**src/rtl/uart_tx_ser.sv**
```systemverilog
// Serial transmitter: accepts a parallel word on a valid/ready handshake and
// sends it as start bit, LSB-first data, optional even parity, then stop bit(s).
module uart_tx_ser #(
  parameter int unsigned DATA_W       = 8,
  parameter int unsigned CLKS_PER_BIT = 16,
  parameter int unsigned PARITY_EN    = 0,
  parameter int unsigned STOP_BITS    = 1
) (
  input  logic              clk,
  input  logic              reset,
  input  logic [DATA_W-1:0] tx_data,
  input  logic              tx_valid,
  output logic              tx_ready,
  output logic              tx,
  output logic              busy
);

  localparam int unsigned CNT_W = (CLKS_PER_BIT > 2) ? $clog2(CLKS_PER_BIT) : 1;
  // Bit index also counts stop bits, so it needs at least one bit.
  localparam int unsigned IDX_W = (DATA_W > 2) ? $clog2(DATA_W) : 1;

  typedef enum logic [2:0] {
    IDLE   = 3'd0,
    START  = 3'd1,
    DATA   = 3'd2,
    PARITY = 3'd3,
    STOP   = 3'd4
  } state_t;

  state_t            state;
  logic [CNT_W-1:0]  clk_cnt;
  logic [IDX_W-1:0]  bit_idx;
  logic [DATA_W-1:0] shreg;
  logic              par_bit;

  logic              bit_end_c;
  logic [DATA_W-1:0] shreg_next_c;

  // Bit-boundary detect and the next shift-register value.
  always_comb begin
    bit_end_c    = (clk_cnt == CNT_W'(CLKS_PER_BIT - 1));
    shreg_next_c = shreg >> 1;
  end

  // Frame sequencer; tx, busy and tx_ready all come straight from flops.
  always_ff @(posedge clk or negedge reset) begin
    if (!reset) begin
      state    <= IDLE;
      clk_cnt  <= '0;
      bit_idx  <= '0;
      shreg    <= '0;
      par_bit  <= 1'b0;
      tx       <= 1'b1;
      busy     <= 1'b0;
      tx_ready <= 1'b0;
    end else begin
      clk_cnt <= bit_end_c ? '0 : clk_cnt + CNT_W'(1);
      case (state)
        IDLE: begin
          clk_cnt  <= '0;
          bit_idx  <= '0;
          tx       <= 1'b1;
          busy     <= 1'b0;
          tx_ready <= 1'b1;
          if (tx_valid && tx_ready) begin
            shreg    <= tx_data;
            par_bit  <= ^tx_data;
            state    <= START;
            tx       <= 1'b0;
            busy     <= 1'b1;
            tx_ready <= 1'b0;
          end
        end
        START: begin
          if (bit_end_c) begin
            state <= DATA;
            tx    <= shreg[0];
          end
        end
        DATA: begin
          if (bit_end_c) begin
            shreg <= shreg_next_c;
            if (bit_idx == IDX_W'(DATA_W - 1)) begin
              bit_idx <= '0;
              if (PARITY_EN != 0) begin
                state <= PARITY;
                tx    <= par_bit;
              end else begin
                state <= STOP;
                tx    <= 1'b1;
              end
            end else begin
              bit_idx <= bit_idx + IDX_W'(1);
              tx      <= shreg_next_c[0];
            end
          end
        end
        PARITY: begin
          if (bit_end_c) begin
            state <= STOP;
            tx    <= 1'b1;
          end
        end
        STOP: begin
          tx <= 1'b1;
          if (bit_end_c) begin
            if (bit_idx == IDX_W'(STOP_BITS - 1)) begin
              bit_idx  <= '0;
              state    <= IDLE;
              busy     <= 1'b0;
              tx_ready <= 1'b1;
            end else begin
              bit_idx <= bit_idx + IDX_W'(1);
            end
          end
        end
        default: begin
          state <= IDLE;
          tx    <= 1'b1;
        end
      endcase
    end
  end

endmodule

```
**config.mk**
```make
export PLATFORM = asap7
export DESIGN_NAME = uart_tx_ser
export DESIGN_NICKNAME = d
export VERILOG_FILES = /design/src/rtl/uart_tx_ser.sv
export SDC_FILE = /design/constraint.sdc
export NUM_CORES = 1
export LEC_CHECK = 0
export BUFFER_PORTS_ARGS = -buffer_cell BUFx2_ASAP7_75t_R
export CAP_MARGIN = 40
export CORE_ASPECT_RATIO = 1.4
export CORE_MARGIN = 2.5
export CORE_UTILIZATION = 30
export CORNER = WC
export DETAILED_ROUTE_END_ITERATION = 16
export PLACE_DENSITY = 0.48
export SLEW_MARGIN = 20
export SYNTH_ARGS = -nofsm -noshare
export SYNTH_HDL_FRONTEND = slang
export SYNTH_SLANG_ARGS = --single-unit
```
**constraint.sdc**
```tcl
# times in ps, capacitances in fF
create_clock -name clk -period 480 [get_ports clk]
set_input_delay 48 -clock clk [delete_from_list [all_inputs] [get_ports clk]]
set_output_delay 48 -clock clk [all_outputs]
set_load 5 [all_outputs]
```
**asap7_excerpts/config.mk**
```make
# Some lines of asap7/config.mk
# A value set with ?= is a default, which the design's own settings replace.
export DONT_USE_CELLS          = *x1p*_ASAP7* *xp*_ASAP7*
export DONT_USE_CELLS          += SDF* ICG*
export MIN_ROUTING_LAYER       ?= M2
export MIN_CLK_ROUTING_LAYER   ?= M4
export MAX_ROUTING_LAYER       ?= M7
```
**asap7_excerpts/tech.lef**
```lef
# Some lines of asap7/lef/asap7_tech_1x_201209.lef
LAYER M2
  TYPE ROUTING ;
  DIRECTION HORIZONTAL ;
  WIDTH 0.018 ;
  PITCH 0.045 0.036 ;
END M2
LAYER M3
  TYPE ROUTING ;
  DIRECTION VERTICAL ;
  PITCH 0.036 ;
  WIDTH 0.018 ;
END M3
LAYER M4
  TYPE ROUTING ;
  DIRECTION HORIZONTAL ;
  PITCH 0.048 ;
  WIDTH 0.024 ;
END M4
LAYER M5
  TYPE ROUTING ;
  DIRECTION VERTICAL ;
  PITCH 0.048 ;
  WIDTH 0.024 ;
END M5
LAYER M6
  TYPE ROUTING ;
  DIRECTION HORIZONTAL ;
  PITCH 0.064 ;
  WIDTH 0.032 ;
END M6
LAYER M7
  TYPE ROUTING ;
  DIRECTION VERTICAL ;
  PITCH 0.064 ;
  WIDTH 0.032 ;
  TYPE ROUTING ;
  DIRECTION VERTICAL ;
END M7
# Some lines of asap7/lef/asap7sc7p5t_28_R_1x_220121a.lef
SITE asap7sc7p5t
  CLASS CORE ;
  SIZE 0.054 BY 0.270 ;
END asap7sc7p5t
```
**asap7_excerpts/setRC.tcl**
```tcl
# Some lines of asap7/setRC.tcl
# Resistance in kohm and capacitance in fF, per um of wire. Final timing uses extracted values instead.
set_layer_rc -layer M2 -resistance 4.62311E-02 -capacitance 1.84542E-01
set_layer_rc -layer M3 -resistance 3.63251E-02 -capacitance 1.53955E-01
set_layer_rc -layer M4 -resistance 2.03083E-02 -capacitance 1.89434E-01
set_layer_rc -layer M5 -resistance 1.93005E-02 -capacitance 1.71593E-01
set_layer_rc -layer M6 -resistance 1.18619E-02 -capacitance 1.76146E-01
set_layer_rc -layer M7 -resistance 1.25311E-02 -capacitance 1.47030E-01
set_wire_rc -signal -resistance 3.23151E-02 -capacitance 1.73323E-01
set_wire_rc -clock -resistance 5.13971E-02 -capacitance 1.44549E-01
```
**asap7_excerpts/cells.lib**
```liberty
/* Excerpt of the cell library that the flow read, with its values unchanged. It holds, for a
   selection of cell families, the type with the most instances after synthesis of the first run. It
   also covers part of the worst setup path after synthesis of the first run. Some of that path's
   arcs have their delay table, in full. The other tables are samples, cut to their first index
   points. Units and nominal conditions, the same in each file, are given once. Other cells,
   attributes and tables are omitted. */
/* asap7/lib/NLDM/asap7sc7p5t_AO_RVT_SS_nldm_211120.lib.gz */
library (asap7sc7p5t_AO_RVT_SS_nldm_211120) {
  delay_model : table_lookup;
  capacitive_load_unit (1,ff);
  leakage_power_unit : "1pW";
  time_unit : "1ps";
  voltage_unit : "1V";
  nom_temperature : 100;
  nom_voltage : 0.63;
  operating_conditions (PVT_0P63V_100C) {
    process : 1;
    temperature : 100;
    voltage : 0.63;
  }
  cell (AO221x1_ASAP7_75t_R) {
    area : 0.1458;
    leakage_power () {
      value : 1552.65;
    }
    pin (Y) {
      direction : output;
      function : "(A1 * A2) + (B1 * B2) + (C)";
    }
    pin (A1) {
      direction : input;
      capacitance : 0.437155;
    }
    pin (A2) {
      direction : input;
      capacitance : 0.404668;
    }
    pin (B1) {
      direction : input;
      capacitance : 0.483656;
    }
    pin (B2) {
      direction : input;
      capacitance : 0.451061;
    }
    pin (C) {
      direction : input;
      capacitance : 0.447895;
    }
  }
}
/* asap7/lib/NLDM/asap7sc7p5t_INVBUF_RVT_SS_nldm_220122.lib.gz */
library (asap7sc7p5t_INVBUF_RVT_SS_nldm_211120) {
  cell (INVx1_ASAP7_75t_R) {
    area : 0.04374;
    leakage_power () {
      value : 707.158;
    }
    pin (Y) {
      direction : output;
      function : "!A";
    }
    pin (A) {
      direction : input;
      capacitance : 0.578766;
    }
  }
}
/* asap7/lib/NLDM/asap7sc7p5t_OA_RVT_SS_nldm_211120.lib.gz */
library (asap7sc7p5t_OA_RVT_SS_nldm_211120) {
  cell (OA21x2_ASAP7_75t_R) {
    area : 0.10206;
    leakage_power () {
      value : 2495.68;
    }
    pin (Y) {
      direction : output;
      function : "(A1 * B) + (A2 * B)";
    }
    pin (A1) {
      direction : input;
      capacitance : 0.513005;
    }
    pin (A2) {
      direction : input;
      capacitance : 0.542924;
    }
    pin (B) {
      direction : input;
      capacitance : 0.531608;
    }
  }
}
/* asap7/lib/NLDM/asap7sc7p5t_SEQ_RVT_SS_nldm_220123.lib */
library (asap7sc7p5t_SEQ_RVT_SS_nldm_220123) {
  power_lut_template (passive_power_template_7x1) {
    variable_1 : input_transition_time;
  }
  cell (DFFASRHQNx1_ASAP7_75t_R) {
    area : 0.37908;
    leakage_power () {
      value : 4004.39;
    }
    pin (QN) {
      direction : output;
      function : "IQN";
    }
    pin (CLK) {
      direction : input;
      capacitance : 0.433982;
      internal_power () {
        when : "(!D * !RESETN * !SETN * !QN)";
        rise_power (passive_power_template_7x1) {
          index_1 ("5, 10");
          values ( \
            "0.212268, 0.210696" \
          );
        }
      }
    }
    pin (D) {
      direction : input;
      capacitance : 0.527811;
    }
    pin (RESETN) {
      direction : input;
      capacitance : 0.704025;
    }
    pin (SETN) {
      direction : input;
      capacitance : 1.02641;
    }
    ff (IQN,IQNN) {
      clear : "!SETN";
      clocked_on : "CLK";
      next_state : "!D";
      preset : "!RESETN";
    }
  }
}
/* asap7/lib/NLDM/asap7sc7p5t_SIMPLE_RVT_SS_nldm_211120.lib.gz */
library (asap7sc7p5t_SIMPLE_RVT_SS_nldm_211120) {
  lu_table_template (delay_template_7x7_x1) {
    variable_1 : input_net_transition;
    variable_2 : total_output_net_capacitance;
  }
  cell (AND4x1_ASAP7_75t_R) {
    area : 0.10206;
    leakage_power () {
      value : 1383.4;
    }
    pin (Y) {
      direction : output;
      function : "(A * B * C * D)";
    }
    pin (A) {
      direction : input;
      capacitance : 0.553061;
    }
    pin (B) {
      direction : input;
      capacitance : 0.510941;
    }
    pin (C) {
      direction : input;
      capacitance : 0.507309;
    }
    pin (D) {
      direction : input;
      capacitance : 0.526481;
    }
  }
  cell (NAND2x2_ASAP7_75t_R) {
    area : 0.1458;
    pin (Y) {
      direction : output;
      function : "(!A) + (!B)";
      timing () {
        related_pin : "B";
        timing_sense : negative_unate;
        timing_type : combinational;
        cell_rise (delay_template_7x7_x1) {
          index_1 ("5, 10, 20, 40, 80, 160, 320");
          index_2 ("1.44, 2.88, 5.76, 11.52, 23.04, 46.08, 92.16");
          values ( \
            "12.5531, 17.464, 26.9056, 45.491, 82.4488, 156.264, 303.832", \
            "14.2328, 19.1879, 28.5666, 47.2106, 84.1938, 158.037, 305.62", \
            "17.7064, 22.496, 32.0957, 50.7864, 87.796, 161.614, 309.143", \
            "23.2688, 29.5775, 39.4848, 58.0699, 95.0399, 168.9, 316.62", \
            "31.0298, 39.5017, 52.8463, 73.075, 109.878, 183.916, 331.318", \
            "41.5587, 53.3511, 71.7059, 99.4374, 140.659, 214.052, 361.348", \
            "56.8336, 72.1431, 97.1598, 135.037, 192.07, 276.073, 422.826" \
          );
        }
      }
    }
    pin (A) {
      direction : input;
      capacitance : 1.79122;
    }
    pin (B) {
      direction : input;
      capacitance : 1.91095;
    }
  }
  cell (OR4x1_ASAP7_75t_R) {
    area : 0.10206;
    pin (Y) {
      direction : output;
      function : "(A) + (B) + (C) + (D)";
      timing () {
        related_pin : "D";
        timing_sense : positive_unate;
        timing_type : combinational;
        cell_fall (delay_template_7x7_x1) {
          index_1 ("5, 10, 20, 40, 80, 160, 320");
          index_2 ("0.72, 1.44, 2.88, 5.76, 11.52, 23.04, 46.08");
          values ( \
            "56.8821, 63.1783, 73.3117, 90.016, 119.582, 175.923, 287.422", \
            "57.9101, 64.2198, 74.318, 91.0416, 120.609, 176.954, 288.462", \
            "59.705, 66.0229, 76.118, 92.8381, 122.403, 178.752, 290.258", \
            "62.8918, 69.2171, 79.3043, 96.0238, 125.631, 181.93, 293.455", \
            "68.3739, 74.7798, 84.9038, 101.72, 131.353, 187.615, 299.114", \
            "75.2236, 81.9544, 92.5313, 109.861, 140.027, 196.596, 308.073", \
            "85.4376, 92.6479, 103.887, 121.816, 152.666, 209.758, 321.758" \
          );
        }
      }
    }
    pin (A) {
      direction : input;
      capacitance : 0.553988;
    }
    pin (B) {
      direction : input;
      capacitance : 0.50988;
    }
    pin (C) {
      direction : input;
      capacitance : 0.505853;
    }
    pin (D) {
      direction : input;
      capacitance : 0.524946;
    }
  }
}
```
# == The excerpt's cells in the synthesized netlist of the first run ==
# synth_cells_by_type
cell,count,area_um2
DFFASRHQNx1,21,7.961
INVx1,16,0.700
OA21x2,9,0.919
AND4x1,8,0.816
AO221x1,6,0.875
OR4x1,3,0.306
NAND2x2,1,0.146
types not in the excerpt (23),62,6.430
all cells,126,18.152

# == Worst setup path after synthesis of the first run, arc by arc ==
# Ideal clock, no wire load.
# synth_path_start
path_type,register -> register
launch_clk_at_ps,0.0
# synth_arcs
cell,pins,edge_in_out,input_slew_ps,load_fF,cell_delay_ps
DFFASRHQNx1,CLK to QN,rise to fall,0.0,3.40,105.8
OR4x1,A to Y,fall to fall,65.0,1.50,70.3
OR4x1,D to Y,fall to fall,31.5,1.12,65.0
BUFx6f,A to Y,fall to fall,27.6,5.81,34.9
NAND2x2,B to Y,fall to rise,17.3,4.62,27.4
OA21x2,A2 to Y,rise to rise,47.3,0.53,38.9
# synth_capture
arrival_time_ps,342.3
t_required_ps,445.9
slack_ps,103.6

==> run summary, run 1 <==
The count of endpoints failing hold in the final timing report is 0. The worst setup skew after layout came out at 7.28 ps. The register area share after synthesis is 43.9%. The highest fanout seen on the critical path came out at 9. By startpoint and endpoint, the worst setup path is classified as reg2reg. TritonCTS built the clock tree. The synthesized area divided by synthesized cell count is 0.144 sq um.

The layout overhead on the synthesized area is 19.5%. The number of sinks handled by clock tree synthesis is 21. The cell area after synthesis came out at 18.2 sq um. The area of combinational cells with multiple inputs is 8.51 sq um. The proportion of layout cells with a drive suffix above 1 came out at 31.4%.

STA classifies the critical path endpoint as a register. The setup total negative slack is 0 ps. The net count reported at finish came out at 171. The kind of start point of the critical path is a register. In this run the remaining antenna-violating nets after routing total 0.

At the pin with the least slew margin, the transition time is 147 ps. The floorplan step defined a die boundary enclosing 164 sq um. The horizontal die dimension came out at 11.6 microns.

At the end of routability-driven placement, the weighted congestion stood at 0.529. The area occupied by registers is 7.96 sq um. Summed over all nets, wire length on M3 after detailed routing comes to 195 microns. The number of cells upsized or downsized after cts is 0.

The run finished with clean final reports. Based on the critical path, the design can be clocked at up to 2.37 GHz. The tool flagged a number of max-cap violations equal to 0. For this configuration, the core starts out at a cell density of 31.2%.

The area of the placeable core came out at 58.2 sq um. Power spread over the standard cell area amounts to 2150 mW/mm^2. Setup repair after global routing left no endpoint under its margin. The number of warnings issued by yosys is 1. The first-pass iteration count of the detailed router is 3. The first global-routing pass estimated 603 microns of wire. The DRC violation total after the first TritonRoute iteration is 81. In the finished design, the share of the clock period the worst path needs comes to 87.8%.

The vertical extent of the die is 14.2 microns. The number of global-route vias before repair is 1239. The number of cell rows is 33.

The total congestion overflow came out at 0. At the end of the flow the core is filled with cells to 37.3%. The number of endpoints failing setup at the final stage came out at 0. For this run, the total global-route usage over all layers was measured as 2.84%. The share of Yosys cell area claimed by the top area cell type came out at 43.9%.

The number of cells produced by synthesis came out at 126. The antenna diode count came out at 0. The count of vias placed by the detailed router came out at 1277. The via density per instance is 5.68. Once detailed placement completed, the half-perimeter wirelength came to 299 microns.

The worst hold path belongs to the class in2async. The number of buffers created by CTS came out at 3. The routed design uses 19 microns of M4 wire.

The count of buffers added on input and output ports is 13. Entering global routing, the biggest net connects 22 pins. The cell sitting at the root of the clock tree is a BUFx2_ASAP7_75t_R. Summed over all instances, the cell type with the most area after synthesis is DFFASRHQNx1_ASAP7_75t_R. During I/O placement, the number of pins put on the boundary was 14.

The worst max-slew margin expressed relative to the limit came out at 54.1%. The worst hold margin is 11.6 ps. The post-synthesis register bit count came out at 21. The worst path in the final design needs a cycle of 422 ps, including I/O delays and setup. The aggregate routed wire length came out at 380 microns.

The static power due to leakage came out at 0.248 uW. The endpoint arrival time on the critical path is 469 ps. The clock passes through at most 2 buffers. The clock latency reported for the late side of the worst-skew pair is 71 ps. The worst-case vdd ir drop is 0.626 mV. In the post-synthesis netlist, the biggest area contributors are DFFASRHQNx1_ASAP7_75t_R, OA21x2_ASAP7_75t_R, AO221x1_ASAP7_75t_R. The number of design rule violations left after detail routing is 0. The final number of max-transition violations came out at 0. In this run, distinct cell masters in the synthesized netlist total 30. After clock tree synthesis, the clock-pin slew on the worst setup and hold paths is 55 ps. The wire length on M2 is 148 microns.

The filler cell count is 309. The required arrival time at the worst endpoint is 527 ps. The post-detailed-route wirelength per cell came out at 1.69 microns. The H-tree depth came out at 1.
[area by class of cell]
cell class              instances  area share, %
multi-input cells              78           39.2
flip-flops and latches         21           36.7
well taps                      66           8.87
repair buffers                 19           6.38
tie cells                      21           4.23
inverters                      16           3.23
clock buffers                   4           1.34
[state kept, by name, indices dropped and copies added (netlist names)]
register and cells:
bit_idx 3, busy 1, clk_cnt 4, shreg 8, state 3, tx 1
tx_ready 1
[routing by layer]
layer | vias up | part of all wire [%] | GRT usage, %
M7 | - | 0 | 0
M5 | 0 | 4.5 | 1.05
M4 | 12 | 5.0 | 0.868
M3 | 36 | 51 | 5.97
M1 | 487 | - | -
M6 | 0 | 0 | 0
M2 | 742 | 39 | 5.86
[cell usage after synthesis]
library cell and n:
AO221x1_ASAP7_75t_R 6, OR4x1_ASAP7_75t_R 3, NOR2x1_ASAP7_75t_R 3, AND2x2_ASAP7_75t_R 7, NAND3x2_ASAP7_75t_R 1, AO21x2_ASAP7_75t_R 2, OR2x2_ASAP7_75t_R 2, BUFx2_ASAP7_75t_R 6
NAND2x1_ASAP7_75t_R 3, AO32x1_ASAP7_75t_R 2, BUFx4f_ASAP7_75t_R 1, AOI21x1_ASAP7_75t_R 5, NAND3x1_ASAP7_75t_R 1, AND3x1_ASAP7_75t_R 6, OAI21x1_ASAP7_75t_R 5, MAJx2_ASAP7_75t_R 1
INVx1_ASAP7_75t_R 16, OA211x2_ASAP7_75t_R 2, OR3x1_ASAP7_75t_R 5, DFFASRHQNx1_ASAP7_75t_R 21, OA222x2_ASAP7_75t_R 1, XOR2x2_ASAP7_75t_R 1, AO21x1_ASAP7_75t_R 3, BUFx3_ASAP7_75t_R 1
TIEHIx1_ASAP7_75t_R 1, BUFx6f_ASAP7_75t_R 2, NAND2x2_ASAP7_75t_R 1, AND4x1_ASAP7_75t_R 8, NOR3x1_ASAP7_75t_R 1, OA21x2_ASAP7_75t_R 9
[placed cells by master, fill, tap and decap left out]
cell and instances:
AND2x2_ASAP7_75t_R 7, AND3x1_ASAP7_75t_R 6, AND4x1_ASAP7_75t_R 8, AO21x1_ASAP7_75t_R 3, AO21x2_ASAP7_75t_R 2, AO221x1_ASAP7_75t_R 6
AO32x1_ASAP7_75t_R 2, AOI21x1_ASAP7_75t_R 5, BUFx2_ASAP7_75t_R 23, DFFASRHQNx1_ASAP7_75t_R 21, INVx1_ASAP7_75t_R 16, MAJx2_ASAP7_75t_R 1
NAND2x1_ASAP7_75t_R 3, NAND2x2_ASAP7_75t_R 1, NAND3x1_ASAP7_75t_R 1, NAND3x2_ASAP7_75t_R 1, NOR2x1_ASAP7_75t_R 3, NOR3x1_ASAP7_75t_R 1
OA211x2_ASAP7_75t_R 2, OA21x2_ASAP7_75t_R 9, OA222x2_ASAP7_75t_R 1, OAI21x1_ASAP7_75t_R 5, OR2x2_ASAP7_75t_R 2, OR3x1_ASAP7_75t_R 5
OR4x1_ASAP7_75t_R 3, TIEHIx1_ASAP7_75t_R 21, XOR2x2_ASAP7_75t_R 1
[critical path: stages, from the launching register on]
cell	delay, ps
DFFASRHQNx1_ASAP7_75t_R	128
OR4x1_ASAP7_75t_R	72
OR4x1_ASAP7_75t_R	99
NAND2x2_ASAP7_75t_R	53
OA21x2_ASAP7_75t_R	45
[where the power goes]
part / leakage [uW] / internal (uW) / switching (uW)
clock network: 0.00377 / 6.62 / 12.6
logic: 0.202 / 0.946 / 2.06
registers: 0.0430 / 24.3 / 0
[final timing paths]
check | startpoint | endpoint | slack, ps | cells past startpoint
setup / recovery | clk_cnt[0] | shreg[1] | 58 | 4
hold / removal | reset | bit_idx[1] | 12 | 2
setup reg to reg | clk_cnt[0] | shreg[1] | 58 | 4
hold reg to reg | busy | busy | 84 | 1
max in group asynchronous | reset | tx | 391 | 2
min in group clk | tx_data[0] | shreg[0] | 27 | 4
[repair_timing]
action	4_1_cts	5_1_grt
hold buffers	1	0
setup buffers	0	0
endpoints found under the setup margin	0	0
endpoints found under the hold margin	20	0
[kinds of logic (layout without fill, tap and decap cells)]
group           Yosys count  after routing  share of synthesized area (%)
simple gates             41             41                           22.9
compound gates           35             35                           22.4
buf+inv                  26             39                           9.00
flops                    21             21                           43.9
fa+ha+maj                 1              1                          0.723
other cells               1             21                          0.241
xor+xnor                  1              1                          0.884
[metrics by stage]
step / total power (uW) / instance area [sq um] / setup WS (ps) / instances
after detailed placement: 28.3 / 21.3 / 63.9 / 220
after CTS: 47.2 / 21.7 / 54.9 / 225
after global placement: 28.3 / 21.3 / 72.9 / 220
after floorplan: 26.3 / 19.0 / 104 / 146
after global routing: 48.7 / 21.7 / 45.5 / 225
final: 46.7 / 21.7 / 58.4 / 225
No activity file was read; power rests on OpenSTA's default activity.
==> run 2, diff against run 1 <==
--- a/config.mk
+++ b/config.mk
@@ -9,10 +9,10 @@
 export CAP_MARGIN = 40
 export CORE_ASPECT_RATIO = 1.4
 export CORE_MARGIN = 2.5
-export CORE_UTILIZATION = 30
+export CORE_UTILIZATION = 58
 export CORNER = WC
 export DETAILED_ROUTE_END_ITERATION = 16
-export PLACE_DENSITY = 0.48
+export PLACE_DENSITY = 0.8
 export SLEW_MARGIN = 20
 export SYNTH_ARGS = -nofsm -noshare
 export SYNTH_HDL_FRONTEND = slang
==> constraint.sdc (replaced) <==
# times in ps, capacitances in fF
create_clock -name clk -period 390 [get_ports clk]
set_input_delay 39 -clock clk [delete_from_list [all_inputs] [get_ports clk]]
set_output_delay 39 -clock clk [all_outputs]
set_load 5 [all_outputs]
==> run summary, run 2 (same netlist as run 1, synthesis figures left out) <==
The residual antenna-violating net count after detailed routing came out at 0 (unchanged). The peak clock frequency supported by timing came to 2.63 GHz (was 2.37 GHz). Registers with the most flip-flops: shreg: 8 flops, clk_cnt: 4 flops (unchanged). The number of cell rows came out at 23 (was 33). The clock tree from TritonCTS is built (unchanged). The post-detailed-route wirelength per cell came out at 1.62 microns (was 1.69 microns).

The clock period minus worst slack came to 380 ps (was 422 ps). The largest incremental delay on the critical path came out at 102 ps (was 128 ps). The number of buffers created by CTS came out at 3 (unchanged). The power density over the cells came out at 2530 mW/mm^2 (was 2150 mW/mm^2). The first-pass iteration count of the detailed router is 3 (unchanged). The final number of max-transition violations is 0 (unchanged).

The worst-case vdd ir drop is 1.94 mV (was 0.626 mV). The critical path start-end classification is reg2reg (unchanged). The die footprint is 113 sq um (was 164 sq um). The proportion of layout cells with a drive suffix above 1 came out at 37.0% (was 31.4%). The most common cell after layout, fill and taps aside is BUFx2_ASAP7_75t_R (unchanged).

The static power due to leakage came to 0.272 uW (was 0.248 uW). The count of vias placed by the detailed router is 1355 (was 1277). The family with the most delay on the worst path is simple AND/OR/NAND/NOR gates (unchanged). The M2 layer usage reported by global route came to 6.85% (was 5.86%). The routing layer with the top usage in global route was M3 (unchanged).

The aggregate global-route resource usage is 3.77% (was 2.84%). The critical path depth in cells was 5 (was 4). The post-route standard cell area excluding fillers is 22.2 sq um (was 21.7 sq um). The horizontal die dimension came out at 9.73 microns (was 11.6 microns).

Worst-path cell chain: OR4x1 > OR4x1 > BUFx3 > AO221x1 > OA21x2 (was OR4x1 > OR4x1 > NAND2x2 > OA21x2). The pin count of the biggest net entering global routing is 22 (unchanged). The worst setup skew after layout came out at 6.75 ps (was 7.28 ps).

The M4 layer usage reported by global route came out at 1.36% (was 0.868%). The M3 usage is 8.25% (was 5.97%). Most frequent cells in the layout: BUFx2_ASAP7_75t_R, DFFASRHQNx1_ASAP7_75t_R, TIEHIx1_ASAP7_75t_R (unchanged). The pin slew with the least headroom to its limit is 139 ps (was 147 ps). The kind of start point of the critical path is a register (unchanged).

The area of the placeable core is 28.8 sq um (was 58.2 sq um). The number of buffers added on ports was 13 (unchanged). The global placement routability congestion came to 0.511 (was 0.529). The aggregate routed wire length came out at 355 microns (was 380 microns). The H-tree depth is 1 (unchanged).

The library cell appearing most often on the critical path was OR4x1_ASAP7_75t_R (unchanged). The worst flop-to-flop path startpoint is clk_cnt[3] (was clk_cnt[0]). The via density per instance came out at 6.19 (was 5.68).

The slack of the worst reg-to-reg path was 10 ps (was 58 ps). The vertical extent of the die came to 11.6 microns (was 14.2 microns). The worst hold path class is in2reg (was in2async). The buffer depth of the longest clock path came out at 2 (unchanged). Run status: finished, final reports clean (unchanged). The top register by number of flip-flops is shreg (unchanged). The post-route fraction of the period consumed by the critical path came out at 97.4% (was 87.8%). The worst max-slew margin expressed relative to the limit is 56.6% (was 54.1%). The number of sinks handled by clock tree synthesis was 21 (unchanged).

The number of global-route vias before repair is 1239 (unchanged). The flip-flop count of the largest register after layout is 8 (unchanged). The global-route wire length before repair is 573 microns (was 603 microns).

The highest fanout seen on the critical path came out at 5 (was 9). The number of endpoints failing setup at the final stage is 0 (unchanged). The estimated wirelength of the detail-placed design came out at 281 microns (was 299 microns). The cell with the largest stage delay on the worst path is DFFASRHQNx1_ASAP7_75t_R (unchanged). The end of the critical path is shreg[5] (was shreg[1]).

The required arrival time at the worst endpoint was 456 ps (was 527 ps). The total congestion overflow came out at 0 (unchanged). The layout overhead on the synthesized area is 22.1% (was 19.5%). The net count reported at finish came out at 185 (was 171). The total chip power is 56.1 uW (was 46.7 uW). The placed cell area came out at 21.5 sq um (was 21.3 sq um). The count of endpoints failing hold in the final timing report is 0 (unchanged). The library cell used as clock root buffer is BUFx2_ASAP7_75t_R (unchanged). The endpoint arrival time on the critical path is 446 ps (was 469 ps). The filler cell count is 149 (was 309). The launch point of the critical path is clk_cnt[3] (was clk_cnt[0]). The number of primary I/O pins is 14 (unchanged). The terminus of the critical flop-to-flop path is shreg[5] (was shreg[1]).

The CTS clock-pin slew for the worst setup and hold paths came to 52 ps (was 55 ps). The count of max-cap constraint violations is 0 (unchanged). The antenna diode count is 0 (unchanged). The buffering stage count on the worst path with inverters included came out at 1 (was 0). The number of design rule violations left after detail routing is 0 (unchanged). The clock latency reported for the late side of the worst-skew pair is 69 ps (was 71 ps). The length in cells of the worst reg-to-reg path came out at 5 (was 4). The initial standard-cell utilization of the core is 62.9% (was 31.2%). The DRC violation total after the first TritonRoute iteration is 24 (was 81). The critical path endpoint category is a register (unchanged).
-- run 2: through the flow --
| stage | hold WS (ps) | worst slack (ps) | util, % | setup TNS, ps | instances |
|---|---|---|---|---|---|
| 3_5_place_dp | 68.8 | 8.83 | 74.5 | 0 | 210 |
| 4_1_cts | 1.61 | 4.65 | 75.7 | 0 | 215 |
| 5_1_grt | 17.4 | -0.0446 | 76.8 | -0.0446 | 219 |
| 6_report | 23.9 | 10.2 | 76.8 | 0 | 219 |
| 3_3_place_gp | 67.4 | 19.7 | 74.5 | 0 | 210 |
| 2_1_floorplan | -3.84 | 13.6 | - | 0 | 146 |
-- run 2: cell type report --
| type | instances | area (sq um) | area share, % |
|---|---|---|---|
| multi-input cells | 78 | 8.51 | 38.4 |
| flip-flops and latches | 21 | 7.96 | 35.9 |
| repair buffers | 33 | 2.43 | 11.0 |
| well taps | 46 | 1.34 | 6.05 |
| tie cells | 21 | 0.919 | 4.14 |
| inverters | 16 | 0.700 | 3.16 |
| clock buffers | 4 | 0.292 | 1.32 |
-- run 2: how the worst min path moves through the flow --
| stage | slack (ps) | from | cells past startpoint | endpoint |
|---|---|---|---|---|
| after floorplan | -4 | reset | 0 | tx |
| after global placement | 67 | reset | 1 | clk_cnt[0] |
| after detailed placement | 69 | reset | 1 | clk_cnt[1] |
| after CTS | 2 | reset | 2 | clk_cnt[1] |
| after global routing | 17 | tx_data[4] | 3 | shreg[4] |
| final | 24 | tx_data[3] | 3 | shreg[3] |
-- run 2: repair_timing --
| item | CTS | global route |
|---|---|---|
| setup buffers | 0 | 3 |
| endpoints found under the setup margin | 2 | 3 |
| resized for setup | 0 | 1 |
| hold endpoints to repair | 20 | 7 |
| hold buffers | 1 | 1 |
| pin swaps | 1 | 1 |
-- run 2: worst reg2reg max path: stages, from the launching register on --
cell and delay (ps):
DFFASRHQNx1_ASAP7_75t_R 102, OR4x1_ASAP7_75t_R 68, OR4x1_ASAP7_75t_R 87, BUFx3_ASAP7_75t_R 47
AO221x1_ASAP7_75t_R 45, OA21x2_ASAP7_75t_R 28
-- run 2: per-layer routing --
metal / vias to the layer above / share of wire (%) / wire (microns)
M1: 515 / - / -
M2: 743 / 32 / 113
M3: 81 / 54 / 191
M4: 16 / 9.0 / 32
M5: 0 / 4.8 / 17
M6: 0 / 0 / 0
M7: - / 0 / 0
-- run 2: power by group --
| group | switching [uW] | internal, uW |
|---|---|---|
| Sequential | 0 | 29.9 |
| Clock | 14.1 | 8.14 |
| Combinational | 2.52 | 1.26 |
==> run 3, diff against run 2 <==
--- a/config.mk
+++ b/config.mk
@@ -9,11 +9,10 @@
 export CAP_MARGIN = 40
 export CORE_ASPECT_RATIO = 1.4
 export CORE_MARGIN = 2.5
-export CORE_UTILIZATION = 58
+export CORE_UTILIZATION = 52
 export CORNER = WC
 export DETAILED_ROUTE_END_ITERATION = 16
-export PLACE_DENSITY = 0.8
-export SLEW_MARGIN = 20
+export PLACE_DENSITY = 0.73
 export SYNTH_ARGS = -nofsm -noshare
 export SYNTH_HDL_FRONTEND = slang
 export SYNTH_SLANG_ARGS = --single-unit
==> constraint.sdc (replaced) <==
# times in ps, capacitances in fF
create_clock -name clk -period 390 [get_ports clk]
set_input_delay 39 -clock clk [delete_from_list [all_inputs] [get_ports clk]]
set_output_delay 39 -clock clk [all_outputs]
set_load 2 [all_outputs]
==> run summary, run 3 (same netlist as run 1, synthesis figures left out) <==
Run status: finished, final reports clean (unchanged). The final number of max-transition violations came out at 0 (unchanged). The net count reported at finish is 183 (was 185).

The proportion of layout cells with a drive suffix above 1 came out at 36.8% (was 37.0%). The estimated wirelength of the detail-placed design was 282 microns (was 281 microns). The number of design rule violations left after detail routing is 0 (unchanged).

The worst flop-to-flop path startpoint was state[1] (was clk_cnt[3]). The CTS clock-pin slew for the worst setup and hold paths is 58 ps (was 52 ps). The clock tree from TritonCTS is built (unchanged).

The setup fix buffers added after clock tree synthesis is 0 (unchanged). The post-route fraction of the period consumed by the critical path came out at 97.9% (was 97.4%). The worst setup skew after layout was 8.29 ps (was 6.75 ps). The count of endpoints failing hold in the final timing report was 0 (unchanged).

The number of sinks handled by clock tree synthesis is 21 (unchanged). The required arrival time at the worst endpoint is 461 ps (was 456 ps). Most frequent cells in the layout: BUFx2_ASAP7_75t_R, DFFASRHQNx1_ASAP7_75t_R, TIEHIx1_ASAP7_75t_R (unchanged). The critical path endpoint category is a register (unchanged). The die footprint came out at 120 sq um (was 113 sq um). The buffering stage count on the worst path with inverters included came to 2 (was 1). The highest fanout seen on the critical path is 5 (unchanged). The setup total negative slack came out at 0 ps (unchanged). The length in cells of the worst reg-to-reg path came to 5 (unchanged). The via density per instance came out at 6.12 (was 6.19).

The worst hold path class is in2async (was in2reg). The number of buffers created by CTS is 3 (unchanged). The total congestion overflow came to 0 (unchanged). The aggregate global-route resource usage came out at 3.55% (was 3.77%). Worst-path cell chain: BUFx2 > OR4x1 > BUFx2 > AO221x1 > OA21x2 (was OR4x1 > OR4x1 > BUFx3 > AO221x1 > OA21x2). The aggregate routed wire length came to 353 microns (was 355 microns). The number of cell rows came out at 25 (was 23). The post-layout utilization of the core is 67.1% (was 76.8%). The layout overhead on the synthesized area is 22.7% (was 22.1%). The static power due to leakage came out at 0.275 uW (was 0.272 uW). Setup repair after global routing left no endpoint under its margin.

The horizontal die dimension is 9.99 microns (was 9.73 microns). The endpoint arrival time on the critical path came out at 452 ps (was 446 ps). The post-detailed-route wirelength per cell was 1.60 microns (was 1.62 microns). The buffer depth of the longest clock path is 2 (unchanged). The first-pass iteration count of the detailed router came out at 2 (was 3).

The area of the placeable core came to 33.2 sq um (was 28.8 sq um). The terminus of the critical flop-to-flop path is shreg[1] (was shreg[5]). The count of max-cap constraint violations came to 0 (unchanged).

The critical path start-end classification is reg2reg (unchanged). The worst max-slew margin expressed relative to the limit came to 56.0% (was 56.6%). The antenna diode count came out at 0 (unchanged). The kind of start point of the critical path is a register (unchanged). The family with the most delay on the worst path is flip-flops (was simple AND/OR/NAND/NOR gates). The pin count of the biggest net entering global routing was 22 (unchanged). The number of primary I/O pins is 14 (unchanged). The clock period minus worst slack is 382 ps (was 380 ps). The residual antenna-violating net count after detailed routing is 0 (unchanged).

The most common cell after layout, fill and taps aside is BUFx2_ASAP7_75t_R (unchanged). The number of buffers added on ports came out at 13 (unchanged). The count of vias placed by the detailed router came out at 1352 (was 1355).

The slack of the worst reg-to-reg path is 8 ps (was 10 ps). The flip-flop count of the largest register after layout is 8 (unchanged). The DRC violation total after the first TritonRoute iteration came out at 59 (was 24). The top register by number of flip-flops is shreg (unchanged). The library cell used as clock root buffer was BUFx2_ASAP7_75t_R (unchanged). The peak clock frequency supported by timing came to 2.62 GHz (was 2.63 GHz). The vertical extent of the die came to 12.0 microns (was 11.6 microns). The number of endpoints failing setup at the final stage was 0 (unchanged). The global placement routability congestion was 0.506 (was 0.511).

The initial standard-cell utilization of the core was 54.7% (was 62.9%). The cell with the largest stage delay on the worst path is DFFASRHQNx1_ASAP7_75t_R (unchanged). The global-route wire length before repair came out at 577 microns (was 573 microns). The worst-case vdd ir drop came to 2.12 mV (was 1.94 mV).

The largest incremental delay on the critical path is 126 ps (was 102 ps). The pin slew with the least headroom to its limit came out at 141 ps (was 139 ps). The library cell appearing most often on the critical path is BUFx2_ASAP7_75t_R (was OR4x1_ASAP7_75t_R). Registers with the most flip-flops: shreg: 8 flops, clk_cnt: 4 flops (unchanged). The number of global-route vias before repair was 1261 (was 1239).

The power density over the cells came out at 2840 mW/mm^2 (was 2530 mW/mm^2). The clock latency reported for the late side of the worst-skew pair is 70 ps (was 69 ps). The H-tree depth is 1 (unchanged).
run 3: cell types whose count changed in the layout (fill, tap and decap cells not counted), sizes merged:
cell / before / now
BUF: 37 / 35
run 3: worst max path at each step:
| stage | from | to | slack (ps) | cells past startpoint |
|---|---|---|---|---|
| 6_report | state[1] | shreg[1] | 8 | 5 |
| 5_1_grt | state[1] | shreg[1] | 2 | 5 |
| 4_1_cts | state[0] | bit_idx[2] | 2 | 4 |
| 3_5_place_dp | state[0] | shreg[0] | 12 | 5 |
| 3_3_place_gp | state[2] | shreg[0] | 14 | 5 |
| 2_1_floorplan | clk_cnt[0] | shreg[1] | 14 | 5 |
run 3: metal layers:
layer / part of all wire [%] / wire, microns / GRT usage (%)
M6: 0 / 0 / 0
M5: 5.1 / 18 / 1.55
M2: 34 / 119 / 7.21
M3: 51 / 180 / 7.13
M7: 0 / 0 / 0
M4: 9.9 / 35 / 1.28
run 3: stage by stage:
step / instance area [sq um] / setup WS (ps) / std cells / total power (uW) / hold WS [ps]
finish: 22.3 / 8.09 / 221 / 63.3 / 0.679
global placement: 21.7 / 13.6 / 216 / 34.6 / 68.5
detailed placement: 21.7 / 11.8 / 216 / 34.6 / 68.8
global route: 22.3 / 1.91 / 221 / 65.6 / 2.95
CTS: 22.2 / 2.00 / 221 / 63.7 / 1.48
floorplan: 19.0 / 13.6 / 146 / 32.4 / -3.84
run 3: what timing repair did:
item	in CTS	in global routing
setup endpoints to repair	0	2
hold buffers	1	0
gates resized for setup	0	2
endpoints found under the hold margin	20	0
run 3: area by class of cell:
cell class                      instances  area (sq um)
Timing Repair Buffer                   31          2.27
Tap cell                               50          1.46
Multi-Input combinational cell         78          8.53
Clock buffer                            4         0.423
Fill cell                             184          10.9
Sequential cell                        21          7.96
Tie cell                               21         0.919
Inverter                               16         0.700
run 3: power breakdown:
part	switching [uW]	internal (uW)
Clock	14.9	14.6
Sequential	0	29.9
Combinational	2.47	1.16
Total	17.4	45.7
